**src/rtl/track_dump_ctrl.sv**
```systemverilog
// Integrate-and-dump sequencer for one channel's early/prompt/late track accumulators.
// Aligns the accumulator clear to C/A epochs and hands N-period totals to the loop processor.
module track_dump_ctrl #(
  parameter int unsigned ACC_WIDTH  = 16,
  parameter int unsigned EPOCH_BITS = 5
) (
  input  logic                  clk,
  input  logic                  reset,
  input  logic                  enable,
  input  logic [EPOCH_BITS-1:0] coh_epochs,
  input  logic                  data_available,
  input  logic                  code_epoch,
  input  logic [ACC_WIDTH-1:0]  acc_early,
  input  logic [ACC_WIDTH-1:0]  acc_prompt,
  input  logic [ACC_WIDTH-1:0]  acc_late,
  output logic                  clear,
  output logic                  dump_valid,
  input  logic                  dump_ack,
  output logic [ACC_WIDTH-1:0]  dump_early,
  output logic [ACC_WIDTH-1:0]  dump_prompt,
  output logic [ACC_WIDTH-1:0]  dump_late,
  output logic                  overrun
);

  typedef enum logic [1:0] {
    IDLE  = 2'd0,
    SYNC  = 2'd1,
    ACCUM = 2'd2
  } state_t;

  state_t                state;
  logic                  da_d;
  logic                  ep_d;
  logic [EPOCH_BITS-1:0] epoch_cnt;
  logic [EPOCH_BITS-1:0] last_idx;
  logic [EPOCH_BITS-1:0] coh_last;
  logic                  bnd;
  logic                  last_epoch;
  logic                  dump_event;

  // Window length is held as N-1 so a programmed 0 collapses onto a single period.
  assign coh_last   = (coh_epochs == '0) ? '0 : coh_epochs - EPOCH_BITS'(1);
  assign bnd        = da_d & ep_d;
  assign last_epoch = (epoch_cnt == last_idx);
  assign dump_event = (state == ACCUM) & enable & bnd & last_epoch;

  // Clear depends only on registered state so the accumulators see no input-to-output path.
  assign clear = (state != ACCUM) | (bnd & last_epoch);

  always_ff @(posedge clk or posedge reset) begin
    if (reset) begin
      state       <= IDLE;
      da_d        <= 1'b0;
      ep_d        <= 1'b0;
      epoch_cnt   <= '0;
      last_idx    <= '0;
      dump_valid  <= 1'b0;
      dump_early  <= '0;
      dump_prompt <= '0;
      dump_late   <= '0;
      overrun     <= 1'b0;
    end else begin
      da_d <= data_available;
      ep_d <= code_epoch & data_available;

      // A fresh result may replace an unread one only when it is acked in the same cycle.
      if (dump_event) begin
        if (!dump_valid || dump_ack) begin
          dump_valid  <= 1'b1;
          dump_early  <= acc_early;
          dump_prompt <= acc_prompt;
          dump_late   <= acc_late;
        end else begin
          overrun <= 1'b1;
        end
      end else if (dump_ack) begin
        dump_valid <= 1'b0;
      end

      if (!enable) begin
        state     <= IDLE;
        epoch_cnt <= '0;
        overrun   <= 1'b0;
      end else begin
        case (state)
          IDLE: state <= SYNC;
          SYNC: begin
            if (bnd) begin
              last_idx  <= coh_last;
              epoch_cnt <= '0;
              state     <= ACCUM;
            end
          end
          ACCUM: begin
            if (bnd) begin
              if (last_epoch) begin
                epoch_cnt <= '0;
                last_idx  <= coh_last;
              end else begin
                epoch_cnt <= epoch_cnt + EPOCH_BITS'(1);
              end
            end
          end
          default: state <= IDLE;
        endcase
      end
    end
  end

endmodule

```
**config.mk**
```make
export PLATFORM = asap7
export DESIGN_NAME = track_dump_ctrl
export DESIGN_NICKNAME = d
export VERILOG_FILES = /design/src/rtl/track_dump_ctrl.sv
export SDC_FILE = /design/constraint.sdc
export NUM_CORES = 1
export LEC_CHECK = 0
export ABC_AREA = 1
export BUFFER_PORTS_ARGS = -buffer_cell BUFx2_ASAP7_75t_R
export CORE_UTILIZATION = 40
export CORNER = TC
export DETAILED_ROUTE_END_ITERATION = 8
export PLACE_DENSITY_LB_ADDON = 0.15
export SYNTH_ARGS = -nofsm -noshare
export SYNTH_HDL_FRONTEND = slang
export SYNTH_SLANG_ARGS = --single-unit
```
**constraint.sdc**
```tcl
# times in ps, capacitances in fF
create_clock -name clk -period 410 [get_ports clk]
set_clock_uncertainty 10 [all_clocks]
set_input_delay 61.5 -clock clk [delete_from_list [all_inputs] [get_ports clk]]
set_output_delay 61.5 -clock clk [all_outputs]
set_load 1 [all_outputs]
```
==> results.toml, run 1 <==
[route]
drt_wl_total_mm = 1.07
drt-m2-wl_um = 420
postRouteAntennaNets = 0
top_layer = "M5"
num_vias = 3713
viasPerCell = 5.93
wl_m4_um = 98
drtIter0Drc = 51
m3_length_um = 485
wl_per_cell_um = 1.70
drt_first_pass_iters = 5
drc = 0

[worst_setup_path]
rr_worst_depth = 7
arrival_ps = 324
worst-setup-path-type = "reg2out"
critPathCaptureType = "output port"
cp.required_ps = 339
crit_fanout = 11
worstSetupStartpointType = "flip-flop"

[cts]
cts-resized-gates = 0
cts_tree = "done"
cts-buffers-inserted = 9
path_clk_slew_ps = 21
h-tree-depth = 3
clk_path_buf_depth = 2
cts-root-buf = "BUFx4"
clk_latency_ps = 62
clock-sinks = 64

[floorplan]
die_x_um = 13.8
core-area_um2 = 137
die_h_um = 13.8
die_area_um2 = 190
io_pins = 110
num_rows = 43
initial_core_util_pct = 40.8

[placement]
pre_cts_slack_ps = 79.0
io_buffers = 109
place.gp.congestion = 0.531
detailed_place_hpwl_um = 764

[synthesis]
yosysUniqueCellTypes = 27
ys_seq_area_share_pct = 43.6
ys_seq_elements = 64
yosys.area.top_type = "DFFASRHQNx1"
syn-mean-instance-area_um2 = 0.152
synth_cells = 366
synthesis.area_um2 = 55.7
ys.warnings.count = 1
netlist.area_leader.share_pct = 43.6
synthTopCellsByArea = "DFFASRHQNx1 44%, NAND3x1 15%, OAI21x1 11%"

[final_layout]
fill_cells = 755
diodes = 0
area_delta_synth_final_pct = 24.5
drive_gt1_share_pct = 31.7
nets = 594

[global_routing]
track_usage_pct = 7.23
grt_pass1_vias = 3785
grt_max_degree = 50
grt_overflow_total = 0
grt_pass1_wl_mm = 1.78

[power_and_ir_drop]
power_switching_uw = 100
seqPwrFrac_pct = 38.9
ir_drop_mv = 2.05
pwr-share-comb_pct = 17.6
intPower_uw = 200
p_leak_uw = 0.0513
clkPwrFrac_pct = 43.5
total_power_uw = 300
powerDensity_mw_per_mm2 = 4330
swShare_pct = 33.4

[sta]
tightest_slew_ps = 213
max_slew_margin_pct = 33.3
hold_viol_final = 0
rsz0062_at_grt = "no"
finalSetupTns_ps = 0
min_period_ps = 395
fin_ws_ps = 14.6
setup_viol = 0
clock.fmax_ghz = 2.53
finalCritPeriodShare_pct = 96.4
slew_violations = 0

[job]
timing.max_cap.violations = 0

[min_path]
min_path_type = "in2reg"
hold_depth = 2

[run_status]
status = "finished, final reports clean"
-- synthesized netlist by cell type, drive strengths merged --
cell type and n:
INV 66, DFFASRHQN 64, NAND2 59, NAND3 54, OAI21 51, BUF 22
NOR2 11, AO21 9, XOR2 6, AND2 5, AOI21 4, OAI22 4
XNOR2 4, AND3 1, AOI22 1, NOR3 1, OA211 1, OA21 1
OR2 1, TIEHI 1
-- layout make-up --
| type | count | area, um^2 | area share, % |
|---|---|---|---|
| Tap cell | 86 | 2.51 | 3.62 |
| Multi-Input combinational cell | 213 | 26.3 | 37.9 |
| Timing Repair Buffer | 117 | 8.86 | 12.8 |
| Clock inverter | 2 | 0.160 | 0.231 |
| Clock buffer | 14 | 1.49 | 2.14 |
| Inverter | 66 | 2.99 | 4.31 |
| Sequential cell | 64 | 24.3 | 35.0 |
| Tie cell | 64 | 2.80 | 4.04 |
-- critical path, stage by stage (launching register included) --
cell         delay [ps]
DFFASRHQNx1          79
XOR2x2               39
NOR2x2               18
INVx2                16
OAI21x1              52
OA21x2               36
BUFx2                19
-- final timing paths --
check | slack [ps] | start | end
worst max register to register | 83 | epoch_cnt[3] | dump_early[2]
min in group asynchronous | 10 | reset | dump_early[7]
worst min-delay path | 6 | data_available | da_d
worst min register to register | 48 | overrun | overrun
worst max-delay path | 15 | epoch_cnt[3] | clear
max in group asynchronous | 288 | reset | dump_prompt[3]
-- per-layer routing --
| metal | vias to the layer above | GRT usage [%] |
|---|---|---|
| M1 | 1417 | - |
| M2 | 2037 | 16.2 |
| M3 | 196 | 13.2 |
| M4 | 63 | 2.96 |
| M5 | 0 | 3.48 |
| M6 | 0 | 0 |
| M7 | - | 0 |
-- layout by cell type, fill, tap and decap left out, drive strengths merged --
master,instances
OA211,1
BUF,131
OAI21,51
AOI21,4
TIEHI,64
NAND2,59
OA21,1
NOR2,11
INV,68
XOR2,6
OR2,1
NAND3,54
NOR3,1
AO21,9
DFFASRHQN,64
AND3,1
AOI22,1
OAI22,4
AND2,5
XNOR2,4
-- cell families after synthesis --
kind of cell / synth area share (%)
simple gates: 29.7
buf+inv: 9.19
compound gates: 14.6
flops: 43.6
xor+xnor: 2.88
other cells: 0.0785
-- sequential cells by signal, summed over array words and instances, names as in the netlist --
| name | flops |
|---|---|
| dump_early | 16 |
| last_idx | 5 |
| state | 2 |
| epoch_cnt | 5 |
| da_d | 1 |
| dump_prompt | 16 |
| dump_late | 16 |
| overrun | 1 |
| dump_valid | 1 |
| ep_d | 1 |
-- power groups by stage --
stage	combinational [uW]	clock [uW]	sequential (uW)
after floorplan	37.0	0	120
after detailed placement	53.0	0	120
after global placement	52.4	0	120
after CTS	53.3	134	117
after global routing	56.5	139	117
final	52.9	131	117
-- through the flow --
step / instance area (um^2) / instances / hold WS [ps] / utilization (%)
floorplan: 58.5 / 429 / 41.1 / -
finish: 69.3 / 626 / 6.46 / 50.7
global route: 69.3 / 626 / 1.54 / 50.7
global placement: 67.6 / 609 / 50.6 / 49.5
detailed placement: 67.6 / 609 / 48.6 / 49.5
CTS: 69.3 / 626 / 4.15 / 50.7
-- what timing repair did --
item	4_1_cts	5_1_grt
hold buffers	1	0
setup buffers	0	0
endpoints found under the hold margin	1	0
No activity file was read; power rests on OpenSTA's default activity.
==> inputs of run 2 (changes only) <==
ABC_AREA = not set   (was 1)
==> run 2 against run 1 <==
Worst setup slack improved by 33 ps. Non-clock buffer count fell by 3. Largest power group unchanged. Core utilization increased by 2.6 points.
==> results.toml, run 2 <==
[run_status]
status = "finished, final reports clean"

[synthesis]
synth_common_cells = "65 x INVx1, 64 x DFFASRHQNx1, 56 x AO21x1"
yosysUniqueCellTypes = 33
ys_seq_elements = 64
synthTopCellsByArea = "DFFASRHQNx1 53%, OA21x2 12%, AO21x1 11%"
synth_cells = 312
ys_seq_area_share_pct = 52.6
synthesis.area_um2 = 46.1
yosys_most_used_dff = "DFFASRHQNx1"
syn-mean-instance-area_um2 = 0.148
yosysMostFrequentCell = "INVx1"
netlist.area_leader.share_pct = 52.6
ys.warnings.count = 1
yosys.area.top_type = "DFFASRHQNx1"
synth_async_sr_flop_share_pct = 100

[sta]
rsz0062_at_grt = "no"
min_period_ps = 363
tightest_slew_ps = 146
slew_violations = 0
max_slew_margin_pct = 54.3
finalSetupTns_ps = 0
clock.fmax_ghz = 2.76
finalCritPeriodShare_pct = 88.5
setup_viol = 0
hold_viol_final = 0
holdWs_ps = 7.79
fin_ws_ps = 47.3

[floorplan]
core-area_um2 = 113
die_h_um = 12.7
num_rows = 39
io_pins = 110
die_area_um2 = 162
initial_core_util_pct = 40.9
die_x_um = 12.7

[worst_setup_path]
rr_worst_depth = 5
worstSetupStartpointType = "flip-flop"
arrival_ps = 291
worst-setup-path-type = "reg2out"
cp.required_ps = 339
critPathCaptureType = "output port"
crit_fanout = 13

[cts]
h-tree-depth = 3
path_clk_slew_ps = 21
cts-root-buf = "BUFx4"
clock-sinks = 64
clk_latency_ps = 61
cts_tree = "done"
cts-resized-gates = 0
clk_path_buf_depth = 2
cts-buffers-inserted = 9

[final_layout]
design_area_um2 = 60.0
nets = 542
reg_top3 = "dump_early x16, dump_late x16, dump_prompt x16"
layout_common_cells = "110 x BUFx2, 64 x INVx1, 64 x DFFASRHQNx1, 64 x TIEHIx1, 56 x AO21x1"
area_delta_synth_final_pct = 30.2
drive_gt1_share_pct = 41.4
final_common_cell = "BUFx2"
diodes = 0
multiInputGateArea_um2 = 17.2
seq_area_um2 = 24.3
final_cells = 566
fill_cells = 666

[route]
num_vias = 3418
drtIter0Drc = 136
postRouteAntennaNets = 0
wl_per_cell_um = 1.69
viasPerCell = 6.04
drc = 0
drt_first_pass_iters = 4
drt_wl_total_um = 957

[min_path]
min_path_type = "in2reg"
hold_depth = 2

[global_routing]
grt_overflow_total = 0
grt_pass1_wl_mm = 1.54
grt_pass1_vias = 3345
grt_max_degree = 49
track_usage_pct = 7.33

[power_and_ir_drop]
ir_drop_mv = 2.96
powerDensity_mw_per_mm2 = 5250
p_leak_uw = 0.0477

[placement]
place.gp.congestion = 0.507
place_area_um2 = 57.9
pre_cts_slack_ps = 99.2
detailed_place_hpwl_um = 703
io_buffers = 109
dp_cells = 549

[job]
timing.max_cap.violations = 0
run 2: path summary, 6_finish.rpt:
kind	start	endpoint	slack (ps)
worst max-delay path	epoch_cnt[0]	clear	47
worst min-delay path	data_available	da_d	8
worst max register to register	epoch_cnt[0]	dump_prompt[4]	83
worst min register to register	last_idx[0]	last_idx[0]	54
max in group asynchronous	reset	dump_late[2]	278
min in group asynchronous	reset	dump_prompt[3]	16
run 2: metrics by stage:
step / utilization (%) / power (uW)
2_1_floorplan: - / 151
3_3_place_gp: 51.4 / 165
3_5_place_dp: 51.4 / 165
4_1_cts: 53.3 / 318
5_1_grt: 53.3 / 327
6_report: 53.3 / 315
run 2: what timing repair did:
| action | in CTS | in global routing |
|---|---|---|
| setup buffers | 0 | 0 |
| hold buffers | 1 | 0 |
| hold endpoints to repair | 1 | 0 |
run 2: worst max-delay path, cell delays in order, from the launching register on:
cell and delay (ps):
DFFASRHQNx1 86, XNOR2x1 34, AND5x2 64, AO21x1 26, BUFx2 19
run 2: per-layer routing:
metal,wire (um),global-route usage [%],vias up
M5,67,3.81,0
M1,-,-,1299
M6,0,0,0
M7,0,0,-
M2,348,15.9,1828
M4,82,2.66,80
M3,459,14.0,211
run 2: cells by family (layout without fill, tap and decap cells):
group	after synthesis	after routing	synth area share [%]
compound gates	124	124	26.6
xor+xnor	7	7	2.47
buf+inv	82	195	9.90
flops	64	64	52.6
other cells	1	64	0.0949
simple gates	34	34	8.35
run 2: power breakdown:
part / switching, uW / internal [uW]
sequential: 4.50 / 113
combinational: 23.4 / 21.0
clock: 64.3 / 88.8
run 2: area by class of cell:
cell class / count / area share [%]
Timing Repair Buffer: 114 / 14.2
Multi-Input combinational cell: 165 / 28.7
Clock buffer: 15 / 3.28
Tap cell: 78 / 3.79
Tie cell: 64 / 4.66
Inverter: 65 / 4.76
Clock inverter: 1 / 0.121
Sequential cell: 64 / 40.4
==> inputs of run 3 (changes only) <==
CORE_UTILIZATION = 39   (was 40)
==> run 3 against run 2 <==
Non-clock buffer count grew 2. Cell area down 0.15%. Clock-buffer cell count is the same.
==> results.toml, run 3 (synthesized netlist as in run 2, its figures left out) <==
[global_routing]
grt_overflow_total = 0
grt_pass1_wl_mm = 1.57
track_usage_pct = 7.45
grt_pass1_vias = 3342
grt_max_degree = 65

[power_and_ir_drop]
powerDensity_mw_per_mm2 = 5160
ir_drop_mv = 2.57
total_power_uw = 309
p_leak_uw = 0.0476

[sta]
min_period_ps = 368
setup_viol = 0
finalSetupTns_ps = 0
max_slew_margin_pct = 27.7
clock.fmax_ghz = 2.72
tightest_slew_ps = 231
finalCritPeriodShare_pct = 89.7
slew_violations = 0
hold_viol_final = 0
rsz0062_at_grt = "no"

[placement]
io_buffers = 109
place.gp.congestion = 0.517
detailed_place_hpwl_um = 705

[route]
postRouteAntennaNets = 0
num_vias = 3456
wl_per_cell_um = 1.74
viasPerCell = 6.08
drtIter0Drc = 53
drc = 0
drt_first_pass_iters = 2
drt_wl_total_um = 989

[floorplan]
die_area_um2 = 166
io_pins = 110
core-area_um2 = 114
initial_core_util_pct = 40.5
die_x_um = 12.9
die_h_um = 12.9
num_rows = 39

[worst_setup_path]
crit_buf_inv = 1
crit_fanout = 15
critPathCaptureType = "output port"
critical-path-top-delay-family = "flip-flops"
arrival_ps = 296
worst_path_largest_cell_delay_ps = 87
worst-setup-path-type = "reg2out"
crit_chain = "XNOR2x1, AND5x2, AO21x1, BUFx2"
cpMaxStageDelayCell = "DFFASRHQNx1"
worstSetupStartpointType = "flip-flop"
cp.required_ps = 339

[cts]
cts-buffers-inserted = 9
cts-root-buf = "BUFx4"
cts_tree = "done"
clk_latency_ps = 62
h-tree-depth = 3
cts_setup_buffers = 0
cts-resized-gates = 0
path_clk_slew_ps = 21
clk_path_buf_depth = 2
clock-sinks = 64

[min_path]
min_path_type = "in2reg"

[run_status]
status = "finished, final reports clean"

[final_layout]
final_common_cell = "BUFx2"
fill_cells = 623
reg_top3 = "dump_early x16, dump_late x16, dump_prompt x16"
layout_common_cells = "112 x BUFx2, 64 x INVx1, 64 x DFFASRHQNx1, 64 x TIEHIx1, 56 x AO21x1"
nets = 544
drive_gt1_share_pct = 41.6
diodes = 0
area_delta_synth_final_pct = 30.0

[job]
timing.max_cap.violations = 0
==> run 3: final cells by class <==
cell class | count | area (um^2) | area share (%)
flip-flops and latches | 64 | 24.3 | 40.5
multi-input cells | 165 | 17.2 | 28.8
repair buffers | 116 | 8.60 | 14.4
inverters | 65 | 2.86 | 4.77
tie cells | 64 | 2.80 | 4.67
well taps | 78 | 2.27 | 3.80
clock buffers | 15 | 1.82 | 3.04
clock inverters | 1 | 0.0729 | 0.122
==> run 3: path summary, 6_finish.rpt <==
kind                                      from        endpoint  slack, ps  depth (start not counted)
worst max register to register    epoch_cnt[0]  dump_early[13]         82                          5
worst min-delay path            data_available            da_d          7                          2
max in group asynchronous                reset   dump_early[5]        288                          3
worst max-delay path              epoch_cnt[0]           clear         42                          4
min in group asynchronous                reset  dump_prompt[3]         31                          3
worst min register to register     last_idx[1]     last_idx[1]         54                          1
==> run 3: power breakdown <==
part           leakage (uW)  switching [uW]  internal, uW
clock network       0.00238            65.3          81.5
logic                0.0360            23.7          20.9
registers           0.00927            4.57           113
==> run 3: timing repair <==
| item | 4_1_cts | 5_1_grt |
|---|---|---|
| hold buffers | 1 | 0 |
| endpoints found under the setup margin | 0 | 0 |
| endpoints found under the hold margin | 1 | 0 |
==> run 3: per-stage QoR <==
| step | setup WS (ps) | hold slack (ps) | cells | utilization (%) | cell area (um^2) |
|---|---|---|---|---|---|
| global route | 30.4 | 2.16 | 568 | 52.7 | 59.9 |
| floorplan | 125 | 41.1 | 375 | - | 48.9 |
| detailed placement | 90.8 | 54.3 | 551 | 51.0 | 58.0 |
| global placement | 91.4 | 52.8 | 551 | 51.0 | 58.0 |
| CTS | 39.5 | 4.94 | 568 | 52.7 | 59.9 |
| finish | 42.3 | 6.71 | 568 | 52.7 | 59.9 |
==> run 3: layer usage <==
layer / wire, um / share of wire [%] / GRT usage [%]
M3: 459 / 46 / 13.7
M4: 95 / 9.6 / 2.46
M6: 0 / 0 / 0
M2: 364 / 37 / 16.6
M7: 0 / 0 / 0
M5: 69 / 7.0 / 4.29
==> run 3: worst reg2reg max path: cells and delay by family (launching register included) <==
kind,cells,stage delay (ps)
XOR/XNOR,1,35
AO/OA/AOI/OAI,2,59
flip-flops,1,87
AND/OR/NAND/NOR,1,67
buffers and inverters,1,52
